`src/rtl/gnn_run_ctrl.sv`:
```
// gnn_run_ctrl: round-robin job controller sharing one GNN inference core.
// Grants one requester per job, drives the operand mux select, holds the
// core's in_ready through RUN, captures the eight result slices (or flags a
// timeout), presents them as a response and enforces an in_ready-low gap
// before the next job can start.
module gnn_run_ctrl #(
    parameter  int N_REQ   = 4,
    parameter  int OUT_W   = 21,
    parameter  int TIMEOUT = 31,
    parameter  int GAP     = 5,
    localparam int IDW     = $clog2(N_REQ)
) (
    input  logic                 clk,
    input  logic                 rst,
    input  logic [N_REQ-1:0]     req,
    output logic [N_REQ-1:0]     gnt,
    output logic [IDW-1:0]       sel,
    output logic                 core_in_ready,
    input  logic [7:0]           core_out_ready,
    input  logic [8*OUT_W-1:0]   core_out,
    output logic                 rsp_valid,
    input  logic                 rsp_ready,
    output logic [IDW-1:0]       rsp_id,
    output logic [8*OUT_W-1:0]   rsp_data,
    output logic                 rsp_err,
    output logic                 busy
);

    // Counter widths: run counter must hold TIMEOUT, gap counter GAP-1.
    localparam int CW = $clog2(TIMEOUT + 1);
    localparam int GW = $clog2(GAP + 1);
    localparam int SW = IDW + 1;
    localparam int DW = 8 * OUT_W;

    localparam logic [CW-1:0]  TIMEOUT_C = CW'(TIMEOUT);
    localparam logic [GW-1:0]  GAP_LOAD  = GW'(GAP - 1);
    localparam logic [IDW-1:0] LAST_IDX  = IDW'(N_REQ - 1);

    typedef enum logic [1:0] {
        S_IDLE = 2'd0,
        S_RUN  = 2'd1,
        S_RESP = 2'd2,
        S_GAP  = 2'd3
    } state_t;

    state_t          state_reg;
    logic [CW-1:0]   run_cnt_reg;
    logic [GW-1:0]   gap_cnt_reg;
    logic [IDW-1:0]  rr_ptr_reg;

    // ------------------------------------------------------------------
    // Round-robin search. Candidate gi is the requester at distance gi
    // above rr_ptr (with wrap); the lowest distance with a request wins.
    // ------------------------------------------------------------------
    logic [IDW-1:0]   cand_idx [N_REQ];
    logic [N_REQ-1:0] cand_hit;
    logic [IDW-1:0]   pick_idx;
    logic             pick_any;
    logic [N_REQ-1:0] pick_onehot;
    logic [IDW-1:0]   rr_ptr_next;

    generate
        for (genvar gi = 0; gi < N_REQ; gi++) begin : g_cand
            logic [SW-1:0] sum;
            assign sum           = {1'b0, rr_ptr_reg} + SW'(gi);
            assign cand_idx[gi]  = (sum >= SW'(N_REQ)) ? IDW'(sum - SW'(N_REQ))
                                                       : sum[IDW-1:0];
            assign cand_hit[gi]  = req[cand_idx[gi]];
        end
    endgenerate

    // Priority pick: walk from the farthest candidate down so the nearest wins.
    always_comb begin
        pick_idx = '0;
        for (int i = N_REQ - 1; i >= 0; i--) begin
            if (cand_hit[i]) begin
                pick_idx = cand_idx[i];
            end
        end
    end

    assign pick_any    = |req;
    assign rr_ptr_next = (pick_idx == LAST_IDX) ? '0 : pick_idx + IDW'(1);

    generate
        for (genvar gi = 0; gi < N_REQ; gi++) begin : g_onehot
            assign pick_onehot[gi] = (pick_idx == IDW'(gi));
        end
    endgenerate

    // ------------------------------------------------------------------
    // Completion: flags from the first RUN cycle belong to the previous
    // job, so they only count once the counter has left zero.
    // ------------------------------------------------------------------
    logic run_done;
    logic run_timeout;

    assign run_done    = (core_out_ready == 8'hFF) && (run_cnt_reg != '0);
    assign run_timeout = (run_cnt_reg == TIMEOUT_C);

    // Job FSM with all outputs registered; reset drops everything at once.
    always_ff @(posedge clk or posedge rst) begin
        if (rst) begin
            state_reg     <= S_IDLE;
            run_cnt_reg   <= '0;
            gap_cnt_reg   <= '0;
            rr_ptr_reg    <= '0;
            gnt           <= '0;
            sel           <= '0;
            core_in_ready <= 1'b0;
            rsp_valid     <= 1'b0;
            rsp_id        <= '0;
            rsp_data      <= '0;
            rsp_err       <= 1'b0;
            busy          <= 1'b0;
        end else begin
            case (state_reg)
                S_IDLE: begin
                    if (pick_any) begin
                        gnt           <= pick_onehot;
                        sel           <= pick_idx;
                        rsp_id        <= pick_idx;
                        rr_ptr_reg    <= rr_ptr_next;
                        run_cnt_reg   <= '0;
                        core_in_ready <= 1'b1;
                        busy          <= 1'b1;
                        state_reg     <= S_RUN;
                    end
                end

                S_RUN: begin
                    if (run_done) begin
                        // Completion has priority over a coincident timeout.
                        rsp_data      <= core_out;
                        rsp_err       <= 1'b0;
                        core_in_ready <= 1'b0;
                        rsp_valid     <= 1'b1;
                        state_reg     <= S_RESP;
                    end else if (run_timeout) begin
                        rsp_data      <= {DW{1'b0}};
                        rsp_err       <= 1'b1;
                        core_in_ready <= 1'b0;
                        rsp_valid     <= 1'b1;
                        state_reg     <= S_RESP;
                    end else begin
                        run_cnt_reg   <= run_cnt_reg + CW'(1);
                    end
                end

                S_RESP: begin
                    // Response fields hold until the consumer takes them.
                    if (rsp_ready) begin
                        rsp_valid   <= 1'b0;
                        gnt         <= '0;
                        gap_cnt_reg <= GAP_LOAD;
                        state_reg   <= S_GAP;
                    end
                end

                S_GAP: begin
                    // in_ready stays low for GAP cycles so the core can settle.
                    if (gap_cnt_reg == '0) begin
                        busy      <= 1'b0;
                        state_reg <= S_IDLE;
                    end else begin
                        gap_cnt_reg <= gap_cnt_reg - GW'(1);
                    end
                end

                default: begin
                    state_reg <= S_IDLE;
                end
            endcase
        end
    end

endmodule

```
`config.mk`:
```
export PLATFORM = ihp-sg13g2
export DESIGN_NAME = gnn_run_ctrl
export DESIGN_NICKNAME = d
export VERILOG_FILES = /design/src/rtl/gnn_run_ctrl.sv
export SDC_FILE = /design/constraint.sdc
export NUM_CORES = 1
export LEC_CHECK = 0
export BUFFER_PORTS_ARGS = -buffer_cell sg13g2_buf_2
export CORE_ASPECT_RATIO = 1.75
export CORE_MARGIN = 30
export CORE_UTILIZATION = 30
export CTS_BUF_LIST = sg13g2_buf_8
export DETAILED_ROUTE_END_ITERATION = 10
export PLACE_DENSITY = 0.53
export SLEW_MARGIN = 30
export SYNTH_ARGS = -nofsm -noshare
export SYNTH_HDL_FRONTEND = slang
export SYNTH_SLANG_ARGS = --single-unit
```
`constraint.sdc`:
```
create_clock -name clk -period 4.1 [get_ports clk]
set_input_delay 0.205 -clock clk [delete_from_list [all_inputs] [get_ports clk]]
set_output_delay 0.205 -clock clk [all_outputs]
set_load 0.01 [all_outputs]
```
# Yosys cells after proc, flatten, opt, wreduce, memory -nomap -nowiden

Index checks and enable logic that the tools add are counted.

Equal/unequal tests: 15
Add/sub/neg operators: 10
Reductions and logical operators: 21
Order comparisons: 8
Multiplexer cells: 46

Operators with widths:

| operator            | count |
|---|---|
| $mux 168            | 2 |
| $mux 2              | 14 |
| $mux 5              | 3 |
| $reduce_and 3->1    | 5 |
| $lt 2x3->1 const B  | 4 |
| $mux 1              | 12 |
| $ne 2x2->1 const B  | 6 |
| $reduce_bool 2->1   | 6 |
| $pmux 5 s2          | 1 |
| $ge 3x3->1 const B  | 3 |
| $bmux 1 s2          | 4 |
| $eq 2x2->1 const B  | 4 |
| $eq 8x8->1 const B  | 1 |
| $mux 4              | 2 |
| $pmux 2 s4          | 1 |
| $pmux 4 s2          | 1 |
| $reduce_and 4->1    | 2 |
| $sub 2x1->2 const B | 4 |
| $add 2x2->3 const B | 2 |
| $mux 3              | 2 |
| $pmux 1 s2          | 3 |
| $pmux 3 s2          | 1 |
| $add 5x1->5 const B | 1 |
| $eq 5x5->1 const B  | 1 |
| other kinds (12)    | 15 |

Register bits: 190
Input port bits: 183
Output and inout bits: 180

# Longest topological paths before layout

Gate-level depths: netlist of run 1.

Depth in word-level cells: 12
Depth in mapped cells: 8
Mapped depth without buffers: 5

# Worst setup path after synthesis of run 1

OpenSTA, ideal clock, no wires.

Path kind: input to register
Start: input port core_out_ready[3]
End: register rsp_data[145]
Cell stages on the path: 8
Arrival time: 0.997 ns
Setup slack: 2.976 ns
Path buffers: 3
Cells stage by stage: nand4_1 > nor2_2 > and4_1 > buf_8 > buf_8 > buf_1 > nand2_1 > o21ai_1

Longest elaborated chain between the ends: 4
Elaborated cells between the ends (all ways): 5
Those cells by class: 1 x eq/ne; 1 x mux; 3 x reduce/logical

Ends and longest elaborated chain:

| what                               | line | text |
|---|---|---|
| start: declaration                 | 19   | `input logic [7:0] core_out_ready,` |
| $eq 8x8->1 (*)                     | 98   | `assign run_done = (core_out_ready == 8'hFF) && (run_cnt_reg != '0);` |
| $logic_and 1x1->1 (*)              | 98   |  |
| $reduce_bool 2->1 (no source line) | -    |  |
| $reduce_and 2->1 (no source line)  | -    |  |
| end signal: assignment             | 134  | `rsp_data <= core_out;` |
| end signal: assignment             | 140  | `rsp_data <= {DW{1'b0}};` |
| end: declaration                   | 24   | `output logic [8*OUT_W-1:0] rsp_data,` |

Mark *: on every way between the ends. The rest lies on a longest branch, timed or not.
A chain may end at the register's enable or synchronous reset.

# Final worst setup path of run 1

Start: register run_cnt_reg[0]
End: register rsp_data[5]

Longest elaborated chain between the ends: 4
Elaborated cells between the ends (all ways): 6
Those cells by class: 1 x eq/ne; 1 x mux; 4 x reduce/logical

Ends and longest elaborated chain:

| what                               | line | text |
|---|---|---|
| start: declaration                 | 47   | `logic [CW-1:0] run_cnt_reg;` |
| start signal: assignment           | 146  | `run_cnt_reg <= run_cnt_reg + CW'(1);` |
| $reduce_bool 5->1                  | 98   |  |
| $logic_and 1x1->1                  | 98   |  |
| $reduce_bool 2->1 (no source line) | -    |  |
| $reduce_and 2->1 (no source line)  | -    |  |

Parallel ways exist; a longest one is shown, timed or not.

==> results of run 1 <==
[routing by layer]
metal   global-route usage (%)  vias up  share of wire, %
Metal4                       0        0              0.51
Metal3                    12.5       39                53
Metal1                       -     3683                 -
Metal5                       0        -                 0
Metal2                    14.2     3156                46
[cell families (layout without fill, tap and decap cells)]
| kind of cell | Yosys count | after routing | synth area share, % |
|---|---|---|---|
| DFF | 190 | 190 | 63.0 |
| and+or+nand+nor | 219 | 219 | 11.4 |
| muxes | 4 | 4 | 0.491 |
| buffers and inverters | 225 | 692 | 12.6 |
| xor gates and xnor gates | 1 | 1 | 0.0982 |
| AOI/OAI and AO/OA | 200 | 200 | 12.4 |
[critical path: stages (launching register included)]
cell,delay (ps)
dfrbpq_1,220
and2_1,130
and3_2,170
a22oi_1,150
nor2_2,170
buf_1,200
buf_1,200
buf_1,200
buf_1,200
o21ai_1,80
[power breakdown]
part           total (mW)  internal [mW]  switching (mW)
registers            3.41           3.19           0.215
clock network        1.39          0.876           0.514
logic                1.24          0.589           0.653
[through the flow]
stage	instances	setup WS, ps
floorplan	839	463
global placement	1242	2090
detailed placement	1242	2030
CTS	1293	2200
global route	1306	2020
finish	1306	2250
[final cells by class]
class,instances,area [um^2],share of cell area (%)
multi-input combinational,424,3600,18.8
sequential,190,9310,48.5
timing repair buffer,461,4120,21.5
clock buffer,49,1160,6.03
clock inverter,2,10.9,0.0568
inverter,180,982,5.12
[cells in the mapped netlist, drive strengths merged, types with 2 or more instances]
| library cell | n |
|---|---|
| nand3 | 4 |
| nor2 | 12 |
| a22oi | 3 |
| mux2 | 4 |
| o21ai | 184 |
| nand4 | 2 |
| inv | 180 |
| nor2b | 2 |
| buf | 45 |
| nand2b | 7 |
| a21oi | 10 |
| nor3 | 3 |
| a221oi | 2 |
| dfrbpq | 190 |
| nor4 | 2 |
| nand2 | 183 |
[worst paths after layout]
| check | cells past startpoint | end | slack (ps) |
|---|---|---|---|
| max in group asynchronous | 6 | rsp_data[82]$_DFFE_PP0P_ | 2840 |
| worst max register to register | 9 | rsp_data[5]$_DFFE_PP0P_ | 2250 |
| min in group asynchronous | 3 | rsp_data[18]$_DFFE_PP0P_ | 410 |
| worst max-delay path | 9 | rsp_data[5]$_DFFE_PP0P_ | 2250 |
| worst min register to register | 2 | gnt[1]$_DFFE_PP0P_ | 290 |
| worst min-delay path | 3 | rsp_data[141]$_DFFE_PP0P_ | 50 |
[cell usage in the layout (no fill, tap or decap), types with 2 or more instances in the layout]
master and n:
nor2_2 2, nor2b_1 2, buf_2 363, nor3_1 2, nand4_1 2, a221oi_1 2
nor2_1 10, dfrbpq_1 190, a21oi_1 10, nand2b_1 6, mux2_1 4, buf_8 49
nand3_1 4, inv_1 181, o21ai_1 184, nand2_1 183, buf_1 85, dlygate4sd3_1 13
a22oi_1 3
==> impl_metrics.env, run 1 <==
export IMPL_syn_to_final_growth_pct=29.8
export IMPL_crit_reg2reg_launch="run_cnt_reg[0]$_DFFE_PP0P_"
export IMPL_power_total_mw=6.04
export IMPL_drtPass1Iterations=4
export IMPL_synth_top_area_cell="dfrbpq_1"
export IMPL_cts_clk_slew_worst_paths_ps=30
export IMPL_max_freq_ghz=0.541
export IMPL_dp_hpwl_mm=34.7
export IMPL_first_global_vias=7551
export IMPL_drt_iter0_drc=237
export IMPL_synthCells=839
export IMPL_cts_tree="built"
export IMPL_hold_class="in2reg"
export IMPL_routabilityCongestion=0.605
export IMPL_largest_reg_flops=168
export IMPL_place_area_um2=17800
export IMPL_die_h_um=354
export IMPL_synthesis_area_um2=14800
export IMPL_ys_warn_count=1
export IMPL_hold_violations=0
export IMPL_synth_area_leaders="dfrbpq_1 63%, o21ai_1 11%, nand2_1 9.0%"
export IMPL_routed_wl_mm=41.1
export IMPL_setup_violations=0
export IMPL_rsz0062_at_grt="no"
export IMPL_io_buffer_count=362
export IMPL_drv_slew=0
export IMPL_cts_sinks=190
export IMPL_tap_cells=0
export IMPL_drc=0
export IMPL_ys_seq_elements=190
export IMPL_cp_end_kind="flop"
export IMPL_worstSetupStartpoint="run_cnt_reg[0]$_DFFE_PP0P_"
export IMPL_start_util_pct=30.3
export IMPL_worstSetupPathType="reg2reg"
export IMPL_cts_setup_buffers=0
export IMPL_fin_util_pct=39.3
export IMPL_antenna_found_initial=0
export IMPL_clk_path_buf_depth=3
export IMPL_num_fill_cells=3109
export IMPL_overflow=0
export IMPL_power_per_cell_area_nw_per_um2=315
export IMPL_coreArea_um2=48800
export IMPL_grt_first_pass_wirelength_mm=57.8
export IMPL_min_period_over_period_pct=45.1
export IMPL_clk_latency_ps=320
export IMPL_syn_nets=1022
export IMPL_critPathLaunchType="flop"
export IMPL_status="complete, but fails checks"
export IMPL_finalClockSkew_ps=3.86
export IMPL_hold_path_startpoint="core_out[141]"
export IMPL_avgSynthCellArea_um2=17.6
export IMPL_yosysUniqueCellTypes=31
export IMPL_final_setup_tns_ps=0
export IMPL_drive_gt1_share_pct=32.1
export IMPL_cts_inserted_buffers=49
export IMPL_failed_checks="max-fanout violations"
export IMPL_routedWlPerCell_um=31.5
export IMPL_fin_crit_ps=1850
export IMPL_cts_hold_buffers=0
export IMPL_routed_via_density=5.27
export IMPL_dieArea_um2=80500
export IMPL_hold_worst_slack_ps=45.9
export IMPL_ant_nets=0
export IMPL_root_buffer="buf_8"
export IMPL_track_usage_pct=6.66
export IMPL_cts_resized=0
export IMPL_synth_top_area_share_pct=63.0
export IMPL_synth_flop_cell="dfrbpq_1"
export IMPL_wl_metal3_mm=21.9
export IMPL_diodes=0
export IMPL_nets=1489
export IMPL_arrival_ps=2040
export IMPL_tightest_slew_ps=414
export IMPL_seq_area_frac_synth_pct=63.0
export IMPL_die_w_um=228
export IMPL_ir_drop_v=0.00503
export IMPL_num_vias=6878
export IMPL_power_leakage_nw=1950
export IMPL_dr_wl_metal4_um=208
export IMPL_ioPinCount=363
export IMPL_drv_cap=0
export IMPL_path_max_fanout=8
export IMPL_finalInstanceArea_um2=19200
export IMPL_wl_metal2_mm=19.0
export IMPL_slew_headroom_pct=83.5
export IMPL_cp_required_ps=4290
export IMPL_drv_fanout=1
export IMPL_htree_num_levels=5
export IMPL_grt_max_degree=17
export IMPL_num_rows=77
(Power assumes the default switching activity.)
==> run 2, diff against run 1 <==
--- a/config.mk
+++ b/config.mk
@@ -11,7 +11,7 @@
 export CORE_UTILIZATION = 30
 export CTS_BUF_LIST = sg13g2_buf_8
 export DETAILED_ROUTE_END_ITERATION = 10
-export PLACE_DENSITY = 0.53
+export PLACE_DENSITY = 0.55
 export SLEW_MARGIN = 30
 export SYNTH_ARGS = -nofsm -noshare
 export SYNTH_HDL_FRONTEND = slang
==> constraint.sdc (replaced) <==
create_clock -name clk -period 1.7 [get_ports clk]
set_input_delay 0.085 -clock clk [delete_from_list [all_inputs] [get_ports clk]]
set_output_delay 0.085 -clock clk [all_outputs]
set_load 0.01 [all_outputs]
==> impl_metrics.env, run 2 (synthesized netlist as in run 1, its figures left out) <==
export IMPL_grt_max_degree=17
export IMPL_arrival_ps=1690
export IMPL_cts_sinks=190
export IMPL_nets=1666
export IMPL_die_w_um=228
export IMPL_num_vias=7569
export IMPL_failed_checks="max-fanout violations"
export IMPL_grt_first_pass_wirelength_mm=63.5
export IMPL_syn_to_final_growth_pct=48.6
export IMPL_fin_util_pct=45.0
export IMPL_drt_iter0_drc=275
export IMPL_ant_nets=0
export IMPL_htree_num_levels=5
export IMPL_grtUsagemetal3_pct=12.5
export IMPL_routedWlPerCell_um=29.8
export IMPL_routabilityCongestion=0.589
export IMPL_slowest_delay_ps=220
export IMPL_use_metal2_pct=16.6
export IMPL_hold_violations=0
export IMPL_slew_headroom_pct=80.1
export IMPL_power_per_cell_area_nw_per_um2=675
export IMPL_min_period_over_period_pct=88.6
export IMPL_power_leakage_nw=1850
export IMPL_groute_layer_metal4_usage_pct=0.134
export IMPL_hold_class="in2async"
export IMPL_dp_hpwl_mm=34.9
export IMPL_critPathLaunchType="flop"
export IMPL_num_rows=77
export IMPL_cts_inserted_buffers=49
export IMPL_final_common_cell="buf_2"
export IMPL_rsz0062_at_grt="no"
export IMPL_routed_wl_mm=44.2
export IMPL_max_freq_ghz=0.664
export IMPL_dieArea_um2=80500
export IMPL_clk_latency_ps=320
export IMPL_cts_resized=0
export IMPL_worst_path_max_delay_cell="dfrbpq_1"
export IMPL_track_usage_pct=7.20
export IMPL_ir_drop_v=0.00846
export IMPL_io_buffer_count=362
export IMPL_ioPinCount=363
export IMPL_worstSetupPathType="reg2reg"
export IMPL_fin_crit_ps=1510
export IMPL_drive_gt1_share_pct=28.9
export IMPL_cts_tree="built"
export IMPL_die_h_um=354
export IMPL_cp_end_kind="flop"
export IMPL_diodes=0
export IMPL_cp_required_ps=1880
export IMPL_cp_common_cell="buf_1"
export IMPL_coreArea_um2=48800
export IMPL_drc=0
export IMPL_final_cell_mix="365 x buf_2, 190 x dfrbpq_1, 184 x o21ai_1"
export IMPL_final_setup_tns_ps=0
export IMPL_place_area_um2=18000
export IMPL_drv_slew=0
export IMPL_first_global_vias=8311
export IMPL_status="complete, but fails checks"
export IMPL_start_util_pct=30.3
export IMPL_tightest_slew_ps=498
export IMPL_path_max_fanout=8
export IMPL_overflow=0
export IMPL_crit_chain="and2_1, and3_2, a22oi_1, nor2_2, buf_8, buf_1, buf_1, o21ai_1"
export IMPL_largest_reg_flops=168
export IMPL_grt_busiest_layer="Metal2"
export IMPL_antenna_found_initial=0
export IMPL_tap_cells=0
export IMPL_routed_via_density=5.10
export IMPL_drv_cap=0
export IMPL_finalClockSkew_ps=3.19
export IMPL_finalInstanceArea_um2=22000
export IMPL_cts_clk_slew_worst_paths_ps=30
export IMPL_setup_violations=0
export IMPL_drv_fanout=1
export IMPL_drtPass1Iterations=4
export IMPL_root_buffer="buf_8"
export IMPL_clk_path_buf_depth=3
[run 2: cell count changes in the layout (fill, tap and decap cells not counted)]
cell and change:
inv_1 -1, buf_2 +2, dlygate4sd3_1 +156, buf_8 +3, buf_1 +13, buf_4 +3
inv_4 +1
[run 2: final timing paths]
| check | from | end | slack [ps] | cells past startpoint |
|---|---|---|---|---|
| setup / recovery | run_cnt_reg[0]$_DFFE_PP0P_ | rsp_data[143]$_DFFE_PP0P_ | 190 | 8 |
| min in group clk | req[1] | state_reg[0]$_DFFE_PP0P_ | 160 | 5 |
| max in group asynchronous | rst | rsp_data[159]$_DFFE_PP0P_ | 1030 | 5 |
| hold reg to reg | gnt[1]$_DFFE_PP0P_ | gnt[1]$_DFFE_PP0P_ | 280 | 2 |
| setup reg to reg | run_cnt_reg[0]$_DFFE_PP0P_ | rsp_data[143]$_DFFE_PP0P_ | 190 | 8 |
| hold / removal | rst | rsp_data[161]$_DFFE_PP0P_ | 140 | 3 |
[run 2: critical path: cells and delay by family, from the launching register on]
family / cells / cell delay [ps]
buf+inv: 3 / 490
simple gates: 3 / 460
flops: 1 / 220
compound gates: 2 / 220
[run 2: per-stage QoR]
step	hold WS, ps	total power [mW]	setup WS, ps	cells
final	139	14.8	193	1483
after global routing	131	15.6	51.2	1483
after CTS	0.0873	15.0	149	1482
after detailed placement	249	11.3	142	1263
after global placement	246	11.3	252	1263
after floorplan	181	9.54	574	839
[run 2: cell type report]
cell class	count	area (um^2)
fill	2837	26800
timing repair buffer	638	6900
sequential	190	9310
clock inverter	2	10.9
multi-input combinational	424	3600
clock buffer	49	1160
inverter	180	987
[run 2: repair_timing]
item / in CTS / in global routing
setup buffers: 0 / 0
endpoints found under the hold margin: 168 / 1
hold buffers: 168 / 1
[run 2: report_power, final]
group / switching (mW) / internal [mW]
Sequential: 0.546 / 7.70
Combinational: 1.60 / 1.62
Clock: 1.23 / 2.11
[run 2: routing by layer]
layer | up-vias | wire length [um]
Metal3 | 70 | 22000
Metal1 | 4019 | -
Metal5 | - | 0
Metal2 | 3480 | 21800
Metal4 | 0 | 421
==> run 3, diff against run 2 <==
--- a/config.mk
+++ b/config.mk
@@ -12,6 +12,7 @@
 export CTS_BUF_LIST = sg13g2_buf_8
 export DETAILED_ROUTE_END_ITERATION = 10
 export PLACE_DENSITY = 0.55
+export RECOVER_POWER = 25
 export SLEW_MARGIN = 30
 export SYNTH_ARGS = -nofsm -noshare
 export SYNTH_HDL_FRONTEND = slang
==> impl_metrics.env, run 3 (synthesized netlist as in run 1, its figures left out) <==
export IMPL_track_usage_pct=7.20
export IMPL_critPathLaunchType="flop"
export IMPL_final_setup_tns_ps=0
export IMPL_routabilityCongestion=0.589
export IMPL_start_util_pct=30.3
export IMPL_ioPinCount=363
export IMPL_num_fill_cells=2842
export IMPL_slew_headroom_pct=80.2
export IMPL_endpoint="rsp_data[143]$_DFFE_PP0P_"
export IMPL_final_cell_mix="363 x buf_2, 190 x dfrbpq_1, 184 x o21ai_1"
export IMPL_worst_path_max_delay_cell="dfrbpq_1"
export IMPL_grt_max_degree=17
export IMPL_routed_via_density=5.10
export IMPL_cts_sinks=190
export IMPL_cts_tree="built"
export IMPL_io_buffer_count=362
export IMPL_finalClockSkew_ps=3.78
export IMPL_fin_util_pct=45.0
export IMPL_hold_class="in2reg"
export IMPL_die_w_um=228
export IMPL_tightest_slew_ps=498
export IMPL_min_period_over_period_pct=88.7
export IMPL_root_buffer="buf_8"
export IMPL_reg2reg_slack_ps=190
export IMPL_ant_nets=0
export IMPL_setup_violations=0
export IMPL_num_vias=7563
export IMPL_routed_wl_mm=44.2
export IMPL_crit_chain="and2_1, and3_2, a22oi_1, nor2_2, buf_8, buf_1, buf_1, o21ai_1"
export IMPL_rr_worst_depth=8
export IMPL_power_per_cell_area_nw_per_um2=675
export IMPL_drv_slew=0
export IMPL_clk_path_buf_depth=3
export IMPL_first_global_vias=8311
export IMPL_coreArea_um2=48800
export IMPL_cts_inserted_buffers=49
export IMPL_failed_checks="max-fanout violations"
export IMPL_drt_iter0_drc=265
export IMPL_cp_end_kind="flop"
export IMPL_nets=1666
export IMPL_max_freq_ghz=0.663
export IMPL_drv_fanout=1
export IMPL_dp_cells=1263
export IMPL_r2r_end="rsp_data[143]$_DFFE_PP0P_"
export IMPL_dieArea_um2=80500
export IMPL_dr_wl_metal4_um=525
export IMPL_crit_reg2reg_launch="run_cnt_reg[0]$_DFFE_PP0P_"
export IMPL_power_leakage_nw=1850
export IMPL_diodes=0
export IMPL_wl_metal3_mm=21.9
export IMPL_hold_violations=0
export IMPL_wl_metal2_mm=21.7
export IMPL_tap_cells=0
export IMPL_grt_first_pass_wirelength_mm=63.5
export IMPL_status="complete, but fails checks"
export IMPL_fin_crit_ps=1510
export IMPL_worstSetupPathType="reg2reg"
export IMPL_largest_reg_flops=168
export IMPL_clk_latency_ps=320
export IMPL_place_area_um2=18000
export IMPL_drive_gt1_share_pct=28.6
export IMPL_slowest_delay_ps=220
export IMPL_dp_hpwl_mm=34.9
export IMPL_die_h_um=354
export IMPL_finalInstanceArea_um2=21900
export IMPL_num_rows=77
export IMPL_path_max_fanout=8
export IMPL_cp_required_ps=1880
export IMPL_cp_common_cell="buf_1"
export IMPL_arrival_ps=1690
export IMPL_cts_setup_buffers=0
export IMPL_fin_cells=1483
export IMPL_final_common_cell="buf_2"
export IMPL_antenna_found_initial=0
export IMPL_cts_clk_slew_worst_paths_ps=30
export IMPL_syn_to_final_growth_pct=48.5
export IMPL_worstSetupStartpoint="run_cnt_reg[0]$_DFFE_PP0P_"
export IMPL_rsz0062_at_grt="no"
export IMPL_drtPass1Iterations=4
export IMPL_routedWlPerCell_um=29.8
export IMPL_overflow=0
export IMPL_ir_drop_v=0.00846
export IMPL_htree_num_levels=5
export IMPL_drc=0
export IMPL_drv_cap=0
-- run 3: cell types whose count changed in the layout (fill, tap and decap cells not counted) --
cell and delta:
inv_4 -1, buf_1 +3, buf_2 -2, inv_1 +1
buf_4 -1
-- run 3: routing by layer --
layer | up-vias | share of wire, % | track usage [%]
Metal5 | - | 0 | 0
Metal4 | 0 | 1.2 | 0.134
Metal3 | 85 | 50 | 12.5
Metal2 | 3463 | 49 | 16.6
Metal1 | 4015 | - | -
-- run 3: worst min path at each step --
stage                                  to  slack [ps]          start  depth (start not counted)
2_1_floorplan     rsp_data[0]$_DFFE_PP0P_         180    core_out[0]                          2
3_3_place_gp    rsp_data[106]$_DFFE_PP0P_         250  core_out[106]                          3
3_5_place_dp    rsp_data[106]$_DFFE_PP0P_         250  core_out[106]                          3
4_1_cts        gap_cnt_reg[2]$_DFFE_PP0P_        0.09      rsp_ready                          3
5_1_grt          state_reg[0]$_DFFE_PP0P_         150         req[1]                          5
6_report         state_reg[0]$_DFFE_PP0P_         160         req[1]                          5
-- run 3: cell type report --
cell class | instances | area, um^2 | area share (%)
inverter | 180 | 982 | 4.47
multi-input combinational | 424 | 3600 | 16.4
clock buffer | 49 | 1160 | 5.27
clock inverter | 2 | 10.9 | 0.0496
timing repair buffer | 638 | 6890 | 31.4
sequential | 190 | 9310 | 42.4
-- run 3: worst max-delay path: cells and delay by family (launching register included) --
family | cells | cell delay, ps
buffers and inverters | 3 | 490
DFF | 1 | 220
AOI/OAI and AO/OA | 2 | 220
and+or+nand+nor | 3 | 450
-- run 3: repair_timing --
| item | 4_1_cts | 5_1_grt |
|---|---|---|
| endpoints found under the setup margin | 0 | 0 |
| hold buffers | 168 | 1 |
| hold endpoints to repair | 168 | 1 |
| resized for setup | 0 | 0 |
-- run 3: stage by stage --
step / total power, mW / hold slack (ps) / setup slack, ps
2_1_floorplan: 9.54 / 181 / 574
3_3_place_gp: 11.3 / 246 / 252
3_5_place_dp: 11.3 / 249 / 142
4_1_cts: 15.0 / 0.0873 / 149
5_1_grt: 15.6 / 152 / 51.2
6_report: 14.8 / 158 / 191
-- run 3: power by group --
| group | switching [mW] | total, mW | internal [mW] |
|---|---|---|---|
| sequential | 0.544 | 8.25 | 7.70 |
| clock | 1.23 | 3.35 | 2.11 |
| combinational | 1.60 | 3.22 | 1.62 |
